File: config.mk
export PLATFORM = ihp-sg13g2
export DESIGN_NAME = p_enc_scan_flat
export DESIGN_NICKNAME = d
export VERILOG_FILES = /design/src/rtl/p_enc_scan_if.sv /design/src/rtl/p_enc_scan.sv /design/src/flat_wrapper.sv
export SDC_FILE = /design/constraint.sdc
export NUM_CORES = 1
export LEC_CHECK = 0
export ABC_AREA = 1
export BUFFER_PORTS_ARGS = -buffer_cell sg13g2_buf_1
export CAP_MARGIN = 0
export CORE_MARGIN = 35
export CORE_UTILIZATION = 40
export DETAILED_ROUTE_END_ITERATION = 10
export HOLD_SLACK_MARGIN = 0.12
export SYNTH_ARGS = -nofsm -noshare
export SYNTH_HDL_FRONTEND = slang
export SYNTH_SLANG_ARGS = --single-unit
File: constraint.sdc
create_clock -name clk -period 1.1 [get_ports clk]
set_input_delay 0.165 -clock clk [delete_from_list [all_inputs] [get_ports clk]]
set_output_delay 0.165 -clock clk [all_outputs]
set_load 0.02 [all_outputs]
File: src/rtl/p_enc_scan_if.sv
// p_enc_scan_if: valid/ready bundle for the p_enc_scan priority encoder.
//   Request side : in_valid, in_ready, in_vec[N-1:0], mode
//   Result side  : out_valid, out_ready, out_idx[W-1:0], out_last, out_none
// Modports:
//   master : the producer/consumer around the encoder (drives requests, takes beats)
//   slave  : the encoder itself
interface p_enc_scan_if #(
   parameter int N = 8
) ();
   localparam int W = $clog2(N);

   logic         in_valid;
   logic         in_ready;
   logic [N-1:0] in_vec;
   logic         mode;
   logic         out_valid;
   logic         out_ready;
   logic [W-1:0] out_idx;
   logic         out_last;
   logic         out_none;

   modport master (
      output in_valid, in_vec, mode, out_ready,
      input  in_ready, out_valid, out_idx, out_last, out_none
   );

   modport slave (
      input  in_valid, in_vec, mode, out_ready,
      output in_ready, out_valid, out_idx, out_last, out_none
   );
endinterface

File: src/rtl/p_enc_scan.sv
// p_enc_scan: registered priority encoder with valid/ready on both sides.
// Accepts an N-bit request vector and reports the index of its highest set
// bit. In scan mode (mode=1) every remaining set bit is then emitted, highest
// to lowest, one index per output handshake. An all-zero vector yields one
// beat with out_none=1, out_idx=0.
// Ports:
//   clk  : system clock, rising edge
//   rst  : asynchronous, active-high reset
//   bus  : p_enc_scan_if.slave (in_valid/in_ready/in_vec/mode,
//          out_valid/out_ready/out_idx/out_last/out_none)
module p_enc_scan #(
   parameter int N = 8
) (
   input  logic          clk,
   input  logic          rst,
   p_enc_scan_if.slave   bus
);
   localparam int W = $clog2(N);

   typedef enum logic {IDLE, EMIT} state_t;
   typedef logic [N-1:0] vec_t;
   typedef logic [W-1:0] idx_t;

   // Index of the highest set bit; 0 for an all-zero vector.
   function automatic idx_t msb_idx(input vec_t v);
      idx_t r;
      r = '0;
      for (int i = 0; i < N; i++) begin
         if (v[i]) r = idx_t'(i);
      end
      return r;
   endfunction

   function automatic vec_t clr_bit(input vec_t v, input idx_t i);
      return v & ~(vec_t'(1) << i);
   endfunction

   state_t state_q, state_d;
   vec_t   pending_q, pending_d;
   logic   mode_q, mode_d;
   idx_t   idx_q, idx_d;
   logic   last_q, last_d;
   logic   none_q, none_d;
   logic   accept;

   // in_ready is gated by rst directly so it is low for the whole reset
   // pulse and rises combinationally on release.
   assign bus.in_ready  = (state_q == IDLE) && !rst;
   assign bus.out_valid = (state_q == EMIT);
   assign bus.out_idx   = idx_q;
   assign bus.out_last  = last_q;
   assign bus.out_none  = none_q;

   assign accept = bus.in_valid && bus.in_ready;

   always_comb begin
      // NOTE: every always_comb output gets a default first so no path leaves
      // it unassigned; otherwise synthesis infers a latch to hold the old value.
      state_d   = state_q;
      pending_d = pending_q;
      mode_d    = mode_q;
      idx_d     = idx_q;
      last_d    = last_q;
      none_d    = none_q;

      case (state_q)
         IDLE: begin
            if (accept) begin
               state_d   = EMIT;
               mode_d    = bus.mode;
               idx_d     = msb_idx(bus.in_vec);
               pending_d = clr_bit(bus.in_vec, idx_d);
               none_d    = (bus.in_vec == '0);
               // Nothing left after removing the top bit means one set bit
               // (or none at all), so this first beat is already the last.
               last_d    = !bus.mode || (pending_d == '0);
            end
         end
         EMIT: begin
            if (bus.out_ready) begin
               if (last_q || !mode_q) begin
                  state_d   = IDLE;
                  pending_d = '0;
               end else begin
                  idx_d     = msb_idx(pending_q);
                  pending_d = clr_bit(pending_q, idx_d);
                  last_d    = (pending_d == '0);
               end
            end
         end
         default: state_d = IDLE;
      endcase
   end

   // NOTE: sequential state uses non-blocking assignments so every flop
   // samples its pre-edge inputs, independent of statement order.
   always_ff @(posedge clk or posedge rst) begin
      if (rst) begin
         state_q   <= IDLE;
         pending_q <= '0;
         mode_q    <= 1'b0;
         idx_q     <= '0;
         last_q    <= 1'b0;
         none_q    <= 1'b0;
      end else begin
         state_q   <= state_d;
         pending_q <= pending_d;
         mode_q    <= mode_d;
         idx_q     <= idx_d;
         last_q    <= last_d;
         none_q    <= none_d;
      end
   end
endmodule

File: src/flat_wrapper.sv
// flat-port wrapper written by rule: the top's interface ports become plain ports
module p_enc_scan_flat 
#(
   parameter int N = 8
)
  (clk, rst, bus_in_valid, bus_in_vec, bus_mode, bus_out_ready, bus_in_ready, bus_out_valid, bus_out_idx, bus_out_last, bus_out_none);
  p_enc_scan_if #(.N(N)) bus_i ();
  input  logic clk;
  input  logic rst;
  input wire logic [$bits(bus_i.in_valid)-1:0] bus_in_valid;
  input wire logic [$bits(bus_i.in_vec)-1:0] bus_in_vec;
  input wire logic [$bits(bus_i.mode)-1:0] bus_mode;
  input wire logic [$bits(bus_i.out_ready)-1:0] bus_out_ready;
  output wire logic [$bits(bus_i.in_ready)-1:0] bus_in_ready;
  output wire logic [$bits(bus_i.out_valid)-1:0] bus_out_valid;
  output wire logic [$bits(bus_i.out_idx)-1:0] bus_out_idx;
  output wire logic [$bits(bus_i.out_last)-1:0] bus_out_last;
  output wire logic [$bits(bus_i.out_none)-1:0] bus_out_none;
  assign bus_i.in_valid = bus_in_valid;
  assign bus_i.in_vec = bus_in_vec;
  assign bus_i.mode = bus_mode;
  assign bus_i.out_ready = bus_out_ready;
  assign bus_in_ready = bus_i.in_ready;
  assign bus_out_valid = bus_i.out_valid;
  assign bus_out_idx = bus_i.out_idx;
  assign bus_out_last = bus_i.out_last;
  assign bus_out_none = bus_i.out_none;
  p_enc_scan #(.N(N)) u_core (.clk(clk), .rst(rst), .bus(bus_i));
endmodule
==> flow_metrics.env, run 1 <==
export IMPL_outcome="finished, final reports clean"
export IMPL_power_switching_mw=0.723
export IMPL_die_y_um=134
export IMPL_clk_pin_slew_ns=0.08
export IMPL_cts_hold_buf=0
export IMPL_first_pass_iters=4
export IMPL_gp_congestion=0.496
export IMPL_ys_seq_area_frac=0.416
export IMPL_clk_path_buf_depth=2
export IMPL_timing_final_crit_share=0.916
export IMPL_worstMarginPinSlew_ns=0.225
export IMPL_fmax_mhz=992
export IMPL_min_period_ns=1.01
export IMPL_cts_buffers=3
export IMPL_power_leakage_nw=129
export IMPL_drv_fanout=0
export IMPL_power_frac_seq=0.538
export IMPL_synth_comb_area_leader="simple AND/OR/NAND/NOR gates"
export IMPL_power_frac_comb=0.386
export IMPL_slew_violations=0
export IMPL_syn2layout_area_growth_pct=15.3
export IMPL_rows=16
export IMPL_place_inst=161
export IMPL_synth_area_mux_share=0.0110
export IMPL_antenna_found_initial=0
export IMPL_switching_share=0.348
export IMPL_synth_seq_cells=14
export IMPL_ir_drop_mv=11.0
export IMPL_wl_per_cell_um=22.1
export IMPL_ys_flop_type="dfrbpq_1"
export IMPL_postCtsSetupRepairBufs=0
export IMPL_synth_area_um2=1650
export IMPL_die_w_um=134
export IMPL_routed_via_count=961
export IMPL_synth_compound_area_frac=0.183
export IMPL_dieArea_um2=18000
export IMPL_drtAntennaViolNets=0
export IMPL_rsz0062_at_grt="false"
export IMPL_yosysTopAreaCell="dfrbpq_1"
export IMPL_cellPowerDensity_nw_per_um2=1090
export IMPL_start_kind="flop"
export IMPL_fin_cells=164
export IMPL_cts_tree="done"
export IMPL_via_per_inst=5.86
export IMPL_core_um2=3860
export IMPL_drc_errors=0
export IMPL_htreeDepth=1
export IMPL_root_buffer="buf_2"
export IMPL_p_clk_frac=0.076
export IMPL_gr_total_overflow=0
export IMPL_grt_total_usage=0.0268
export IMPL_syn_area_per_cell_um2=12.3
export IMPL_yosys_warnings=1
export IMPL_wirelength_mm=3.62
export IMPL_cp_max_fo=6
export IMPL_grt_pass1_vias=948
export IMPL_metal3WireLength_mm=1.65
export IMPL_grt_pass1_wl_mm=5.49
export IMPL_insertedDiodeCount=0
export IMPL_hold_viol=0
export IMPL_drv_cap=0
export IMPL_portBuffers=19
export IMPL_relSlewSlack=0.910
export IMPL_netlist_instances=134
export IMPL_setup_tns_ns=0
export IMPL_synth_nets=147
export IMPL_yosys_top_cells_area="dfrbpq_1 42%, nand2_1 9.7%, nor2_1 8.8%"
export IMPL_drt_iter0_markers=26
export IMPL_cts_sinks=14
export IMPL_setup_violations=0
export IMPL_layout_drive_gt1_share=0.110
export IMPL_yosysUniqueCellTypes=20
export IMPL_end_kind="flop"
export IMPL_nets=179
export IMPL_metal2Wirelength_mm=1.89
export IMPL_yosysTopAreaCellShare=0.416
export IMPL_worstPathRequired_ns=1.15
export IMPL_synth_xor_area_share=0
export IMPL_fin_skew_ns=0.0114
export IMPL_insertion_delay_ns=0.18
export IMPL_internal_power_mw=1.35
export IMPL_worstPathArrival_ns=1.06
export IMPL_worst_setup_path_type="reg -> reg"
export IMPL_dr_wl_metal4_um=83
export IMPL_dpl_hpwl_mm=3.02
export IMPL_io_pins=20
export IMPL_grt_max_degree=9
export IMPL_start_util=0.427
export IMPL_taps=0
export IMPL_min_path_type="in -> reg"
export IMPL_yosys_area_share_simple=0.297
## synthesized netlist by cell type, types with 3 or more instances
cell type,count
nor2_1,20
nor2_2,3
nand2_1,22
nor2b_1,3
a22oi_1,5
a21oi_1,13
nand4_1,3
o21ai_1,11
inv_1,24
nand3_1,5
dfrbpq_1,14
nor3_1,3
## layer usage
| metal | share of wire | global-route usage |
|---|---|---|
| Metal5 | 0 | 0 |
| Metal4 | 0.023 | 0 |
| Metal2 | 0.52 | 0.0603 |
| Metal3 | 0.45 | 0.0481 |
## path summary, 6_finish.rpt
check                                               endpoint                         startpoint  depth (start not counted)  slack, ns
hold reg to reg            u_core.bus.out_idx[1]$_DFFE_PP0P_  u_core.bus.out_idx[1]$_DFFE_PP0P_                          2       0.30
min in group asynchronous     u_core.bus.out_valid$_DFF_PP0_                                rst                          2       0.39
setup / recovery           u_core.bus.out_idx[2]$_DFFE_PP0P_     u_core.bus.out_valid$_DFF_PP0_                          8       0.09
hold / removal                u_core.bus.out_valid$_DFF_PP0_                      bus_out_ready                          2       0.15
setup reg to reg           u_core.bus.out_idx[2]$_DFFE_PP0P_     u_core.bus.out_valid$_DFF_PP0_                          8       0.09
max in group asynchronous  u_core.bus.out_idx[0]$_DFFE_PP0P_                                rst                          3       0.58
## through the flow
step           total power, mW  cell area (um2)  worst slack (ns)  hold WS [ns]   util
2_1_floorplan             1.63             1650            0.0252         0.239      -
3_3_place_gp              1.90             1860             0.110         0.285  0.482
3_5_place_dp              1.90             1860            0.0891         0.287  0.482
4_1_cts                   2.05             1890            0.0746         0.145  0.489
5_1_grt                   2.22             1900           0.00224         0.163  0.492
6_report                  2.07             1900            0.0920         0.152  0.492
## final cells by class
| type | instances | area [um2] |
|---|---|---|
| clock buffers | 3 | 27.2 |
| repair buffers | 29 | 229 |
| flip-flops and latches | 14 | 695 |
| inverters | 25 | 138 |
| multi-input cells | 93 | 813 |
| fillers | 239 | 1960 |
## critical path, stage by stage (launching register included)
cell,delay (ns)
dfrbpq_2,0.23
nor2_2,0.08
nand2_2,0.08
inv_2,0.06
a21oi_2,0.04
a21o_2,0.18
a21oi_1,0.10
o21ai_1,0.06
o21ai_1,0.04
## flip-flops by register name, summed over array words and instances (netlist names)
| register | cells |
|---|---|
| u_core.bus.out_idx | 3 |
| u_core.bus.out_last | 1 |
| u_core.bus.out_none | 1 |
| u_core.bus.out_valid | 1 |
| u_core.mode_q | 1 |
| u_core.pending_q | 7 |
## layout by cell type (no fill, tap or decap), types with 4 or more instances in the layout
cell      netlist  routed
nor2_1         20      20
a21oi_1        13      13
buf_1           1      27
a22oi_1         5       5
nand2_1        22      21
nand3_1         5       5
dfrbpq_1       14       9
inv_1          24      24
o21ai_1        11      11
dfrbpq_2        0       5
buf_2           1       4
## cell families after synthesis
kind of cell | after synthesis
AOI/OAI and AO/OA | 31
buffers and inverters | 27
DFF | 14
muxes | 1
and+or+nand+nor | 61
## power groups by stage
stage          registers (mW)  logic, mW  clock network [mW]
4_1_cts                  1.10      0.791               0.158
3_5_place_dp             1.12      0.787                   0
5_1_grt                  1.13      0.910               0.174
6_report                 1.12      0.801               0.157
3_3_place_gp             1.11      0.787                   0
2_1_floorplan            1.15      0.484                   0
## repair_timing
item | CTS | global route
endpoints found under the hold margin | 0 | 0
setup endpoints to repair | 0 | 5
resized for setup | 0 | 7
No activity file was read; power rests on OpenSTA's default activity.
==> run 2: changes to the inputs <==
Clock period 1.1 ns to 0.89 ns, I/O delays scaled along.
==> flow_metrics.env, run 2 (synthesized netlist as in run 1, its figures left out) <==
export IMPL_insertion_delay_ns=0.18
export IMPL_io_pins=20
export IMPL_drv_cap=0
export IMPL_setup_tns_ns=-0.203
export IMPL_worstPathRequired_ns=0.95
export IMPL_worst_setup_path_type="reg -> reg"
export IMPL_grt_pass1_wl_mm=6.28
export IMPL_slew_violations=0
export IMPL_worstSetupStartpoint="u_core.pending_q[2]$_DFFE_PP0P_"
export IMPL_power_switching_mw=1.04
export IMPL_cp_max_fo=3
export IMPL_drt_iter0_markers=34
export IMPL_crit_path_cell_trace="o21ai_1 -> nand2_1 -> nand2_1 -> nand4_1 -> nor2_2 -> nor2_1 -> a21oi_1"
export IMPL_start_util=0.427
export IMPL_hold_ws_ns=0.132
export IMPL_timing_final_crit_share=1.09
export IMPL_grt_pass1_vias=1080
export IMPL_rsz0062_at_grt="true"
export IMPL_violations="negative setup slack"
export IMPL_cp_top_family="simple AND/OR/NAND/NOR gates"
export IMPL_grt_total_usage=0.0303
export IMPL_die_w_um=134
export IMPL_dpl_hpwl_mm=3.34
export IMPL_gr_total_overflow=0
export IMPL_cts_tree="done"
export IMPL_max_stage_delay_ns=0.22
export IMPL_switching_share=0.358
export IMPL_final_common_cell="buf_1"
export IMPL_end_kind="flop"
export IMPL_r2r_start="u_core.pending_q[2]$_DFFE_PP0P_"
export IMPL_nets=214
export IMPL_rows=16
export IMPL_via_per_inst=5.62
export IMPL_drtAntennaViolNets=0
export IMPL_relSlewSlack=0.913
export IMPL_setup_violations=5
export IMPL_clk_pin_slew_ns=0.09
export IMPL_taps=0
export IMPL_holdCritStartpoint="bus_out_ready"
export IMPL_wl_per_cell_um=20.6
export IMPL_final_cell_mix="60 x buf_1, 22 x inv_1, 19 x nand2_1, 18 x nor2_1, 11 x o21ai_1"
export IMPL_routed_via_count=1123
export IMPL_first_pass_iters=4
export IMPL_fmax_mhz=1030
export IMPL_worstMarginPinSlew_ns=0.217
export IMPL_setup_ws_ns=-0.0843
export IMPL_reg2reg_setup_slack_ns=-0.08
export IMPL_min_path_type="in -> reg"
export IMPL_internal_power_mw=1.86
export IMPL_r2r_cells=7
export IMPL_p_clk_frac=0.073
export IMPL_cp_num_buf_inv=0
export IMPL_cts_sinks=14
export IMPL_start_kind="flop"
export IMPL_fin_skew_ns=0.00679
export IMPL_wirelength_mm=4.13
export IMPL_crit_reg2reg_capture="u_core.bus.out_last$_DFFE_PP0P_"
export IMPL_portBuffers=19
export IMPL_cp_depth=7
export IMPL_min_period_ns=0.974
export IMPL_antenna_found_initial=0
export IMPL_htreeDepth=1
export IMPL_largest_reg_flops=7
export IMPL_top_register="u_core.pending_q"
export IMPL_die_y_um=134
export IMPL_grt_max_degree=9
export IMPL_cts_hold_buf=0
export IMPL_worstPathArrival_ns=1.04
export IMPL_drv_fanout=0
export IMPL_gp_congestion=0.500
export IMPL_outcome="finished with violations"
export IMPL_cts_buffers=3
export IMPL_power_leakage_nw=111
export IMPL_syn2layout_area_growth_pct=34.5
export IMPL_layout_drive_gt1_share=0.160
export IMPL_crit_top_cell="nand2_1"
export IMPL_power_frac_comb=0.458
export IMPL_clk_path_buf_depth=2
export IMPL_cp_slowest_cell="dfrbpq_2"
export IMPL_root_buffer="buf_2"
export IMPL_insertedDiodeCount=0
export IMPL_ir_drop_mv=9.25
export IMPL_dieArea_um2=18000
export IMPL_power_frac_seq=0.470
export IMPL_core_um2=3860
export IMPL_crit_end="u_core.bus.out_last$_DFFE_PP0P_"
export IMPL_drc_errors=0
export IMPL_hold_viol=0
export IMPL_cellPowerDensity_nw_per_um2=1300
-- run 2: cell count changes in the layout (fill, tap and decap cells not counted), sizes merged --
cell | before | now
buf | 32 | 68
-- run 2: layer usage --
layer | track usage | wire [um] | up-vias
Metal1 | - | - | 577
Metal2 | 0.0734 | 2130 | 515
Metal3 | 0.0501 | 1800 | 31
Metal4 | 0 | 191 | 0
Metal5 | 0 | 0 | -
-- run 2: per-stage QoR --
stage / setup WS [ns] / area, um2 / utilization / power [mW] / instances
after floorplan: -0.113 / 1650 / - / 2.02 / 134
final: -0.0843 / 2220 / 0.575 / 2.89 / 200
after detailed placement: -0.131 / 2080 / 0.539 / 2.50 / 192
after global placement: -0.0868 / 2080 / 0.539 / 2.48 / 192
after CTS: -0.0375 / 2150 / 0.558 / 2.77 / 198
after global routing: -0.165 / 2220 / 0.575 / 3.09 / 200
-- run 2: worst reg2reg max path, stage by stage (launching register included) --
cell	delay, ns
dfrbpq_2	0.22
o21ai_1	0.16
nand2_1	0.12
nand2_1	0.06
nand4_1	0.11
nor2_2	0.08
nor2_1	0.04
a21oi_1	0.07
-- run 2: worst min-delay path by stage --
stage,end,slack (ns),depth (start not counted)
floorplan,u_core.bus.out_valid$_DFF_PP0_,0.21,1
global placement,u_core.bus.out_idx[0]$_DFFE_PP0P_,0.29,2
detailed placement,u_core.bus.out_none$_DFFE_PP0P_,0.29,2
CTS,u_core.bus.out_valid$_DFF_PP0_,0.13,2
global route,u_core.bus.out_valid$_DFF_PP0_,0.12,2
finish,u_core.bus.out_valid$_DFF_PP0_,0.13,2
-- run 2: what timing repair did --
item | CTS | global route
setup buffers | 3 | 3
cloned | 0 | 0
endpoints found under the setup margin | 6 | 12
resized for setup | 9 | 12
pin swaps | 6 | 9
-- run 2: power groups by stage --
stage | registers [mW] | clock network (mW) | logic [mW]
after floorplan | 1.43 | 0 | 0.598
after global placement | 1.36 | 0 | 1.13
after detailed placement | 1.36 | 0 | 1.14
after CTS | 1.35 | 0.211 | 1.21
after global routing | 1.38 | 0.233 | 1.48
final | 1.36 | 0.210 | 1.32
-- run 2: final cells by class --
type                       count  area (um2)
clock buffer                   4        34.5
fill                         229        1640
inverter                      25         142
multi-input combinational     93         855
sequential                    14         695
timing repair buffer          64         494
==> run 3: changes to the inputs <==
Settings changed: ABC_AREA 1 to default, PLACE_DENSITY_LB_ADDON from default to 0.2, SETUP_SLACK_MARGIN from default to 0.02.
==> flow_metrics.env, run 3 <==
export IMPL_outcome="finished with violations"
export IMPL_r2r_cells=5
export IMPL_taps=0
export IMPL_routed_via_count=1004
export IMPL_insertion_delay_ns=0.18
export IMPL_drc_errors=0
export IMPL_dieArea_um2=18100
export IMPL_worstMarginPinSlew_ns=0.226
export IMPL_fill_cells=246
export IMPL_ys_flop_type="dfrbpq_1"
export IMPL_start_util=0.429
export IMPL_cts_buffers=3
export IMPL_syn2layout_area_growth_pct=30.0
export IMPL_setup_tns_ns=-0.0462
export IMPL_root_buffer="buf_2"
export IMPL_htreeDepth=1
export IMPL_yosysUniqueCellTypes=25
export IMPL_cts_sinks=14
export IMPL_grt_total_usage=0.0297
export IMPL_slew_violations=0
export IMPL_first_pass_iters=4
export IMPL_whs_endpoint="u_core.mode_q$_DFFE_PP0P_"
export IMPL_power_leakage_nw=114
export IMPL_syn_area_per_cell_um2=13.9
export IMPL_gr_total_overflow=0
export IMPL_min_period_ns=0.912
export IMPL_violations="negative setup slack"
export IMPL_worstPathRequired_ns=0.96
export IMPL_yosys_warnings=1
export IMPL_wl_per_cell_um=22.6
export IMPL_setup_violations=3
export IMPL_largest_reg_flops=7
export IMPL_clk_pin_slew_ns=0.08
export IMPL_core_um2=3860
export IMPL_grt_pass1_wl_mm=6.06
export IMPL_netlist_instances=119
export IMPL_drv_fanout=0
export IMPL_drv_cap=0
export IMPL_relSlewSlack=0.910
export IMPL_nets=190
export IMPL_end_kind="flop"
export IMPL_start_kind="flop"
export IMPL_placed_area_um2=1990
export IMPL_drtAntennaViolNets=0
export IMPL_reg2reg_setup_slack_ns=-0.02
export IMPL_holdCritStartpoint="bus_mode"
export IMPL_holdPathStages=3
export IMPL_layout_drive_gt1_share=0.165
export IMPL_insertedDiodeCount=0
export IMPL_cts_tree="done"
export IMPL_timing_final_crit_share=1.03
export IMPL_synth_area_um2=1660
export IMPL_r2r_start="u_core.pending_q[4]$_DFFE_PP0P_"
export IMPL_gp_congestion=0.498
export IMPL_die_w_um=134
export IMPL_hold_ws_ns=0.141
export IMPL_ir_drop_mv=10.9
export IMPL_io_pins=20
export IMPL_fin_total_pwr_mw=2.33
export IMPL_fmax_mhz=1100
export IMPL_final_common_cell="buf_1"
export IMPL_cp_max_fo=6
export IMPL_yosysTopAreaCellShare=0.414
export IMPL_dpl_hpwl_mm=3.20
export IMPL_worstPathArrival_ns=0.98
export IMPL_fin_skew_ns=0.00166
export IMPL_final_cell_mix="50 x buf_1, 24 x o21ai_1, 10 x inv_1, 10 x dfrbpq_1"
export IMPL_ys_seq_area_frac=0.414
export IMPL_antenna_found_initial=0
export IMPL_synth_nets=132
export IMPL_crit_reg2reg_capture="u_core.pending_q[2]$_DFFE_PP0P_"
export IMPL_clk_path_buf_depth=2
export IMPL_grt_pass1_vias=1021
export IMPL_setup_ws_ns=-0.0224
export IMPL_stdcell_area_um2=2150
export IMPL_worst_setup_path_type="reg -> reg"
export IMPL_yosys_top_cells_area="dfrbpq_1 41%, o21ai_1 13%, a21oi_1 4.9%"
export IMPL_drt_iter0_markers=41
export IMPL_rsz0062_at_grt="true"
export IMPL_wirelength_mm=3.98
export IMPL_yosysTopAreaCell="dfrbpq_1"
export IMPL_die_y_um=134
export IMPL_cellPowerDensity_nw_per_um2=1080
export IMPL_yosysMostFrequentCell="o21ai_1"
export IMPL_hold_viol=0
export IMPL_synth_common_cells="24 x o21ai_1, 14 x dfrbpq_1, 11 x inv_1"
export IMPL_top_register="u_core.pending_q"
export IMPL_min_path_type="in -> reg"
export IMPL_rows=16
export IMPL_grt_max_degree=9
export IMPL_portBuffers=19
export IMPL_synth_seq_cells=14
export IMPL_via_per_inst=5.70
==> run 3: cell types whose count changed in the layout (fill, tap and decap cells not counted), moves of 4 or more <==
| cell | delta |
|---|---|
| a21oi_2 | -4 |
| nor2_1 | -10 |
| inv_1 | -12 |
| o21ai_1 | +13 |
| nor4_1 | +4 |
| nand2_1 | -10 |
| buf_1 | -10 |
==> run 3: worst max-delay path by stage <==
stage	from	end	slack [ns]	cells after the start
detailed placement	bus_in_vec[4]	u_core.bus.out_last$_DFFE_PP0P_	-0.14	6
global route	u_core.pending_q[4]$_DFFE_PP0P_	u_core.bus.out_last$_DFFE_PP0P_	-0.08	6
finish	u_core.pending_q[4]$_DFFE_PP0P_	u_core.pending_q[2]$_DFFE_PP0P_	-0.02	5
CTS	u_core.pending_q[4]$_DFFE_PP0P_	u_core.pending_q[2]$_DFFE_PP0P_	-0.03	5
global placement	bus_in_vec[4]	u_core.bus.out_none$_DFFE_PP0P_	-0.08	6
floorplan	u_core.bus.out_valid$_DFF_PP0_	u_core.bus.out_idx[0]$_DFFE_PP0P_	-0.18	8
==> run 3: cells by family (layout without fill, tap and decap cells) <==
group	count (synthesis)	in the layout	synth area share
buf+inv	16	73	0.0778
flops	14	14	0.414
compound gates	42	42	0.249
simple gates	47	47	0.260
==> run 3: routing by layer <==
layer   GRT usage  wire length (um)  up-vias
Metal1          -                 -      545
Metal2     0.0691              2110      451
Metal3     0.0513              1820        8
Metal4          0                40        0
Metal5          0                 0        -
==> run 3: cell type report <==
cell class	instances	area [um2]	share of cell area
multi-input cells	89	889	0.413
inverters	11	65.3	0.0303
flip-flops and latches	14	693	0.322
repair buffers	58	472	0.219
clock buffers	4	34.5	0.0160
==> run 3: worst max-delay path, stage by stage (launching register included) <==
cell	delay [ns]
dfrbpq_2	0.22
nor3_2	0.18
buf_2	0.15
a21oi_2	0.06
o21ai_1	0.12
o21ai_1	0.08
==> run 3: timing repair <==
item                                    CTS  global route
pin swaps                                 5             7
endpoints found under the setup margin    7            14
hold buffers                              0             0
gates resized for setup                   7            14
setup buffers                             4             3
==> run 3: per-stage QoR <==
stage / util / cells / setup WS (ns)
2_1_floorplan: - / 119 / -0.178
3_3_place_gp: 0.515 / 166 / -0.0771
3_5_place_dp: 0.515 / 166 / -0.142
4_1_cts: 0.536 / 174 / -0.0280
5_1_grt: 0.558 / 176 / -0.0820
6_report: 0.558 / 176 / -0.0224
==> run 3: where the power goes <==
part	total, mW	switching [mW]	internal [mW]
clock	0.214	0.133	0.0806
sequential	1.22	0.0861	1.13
combinational	0.901	0.499	0.403
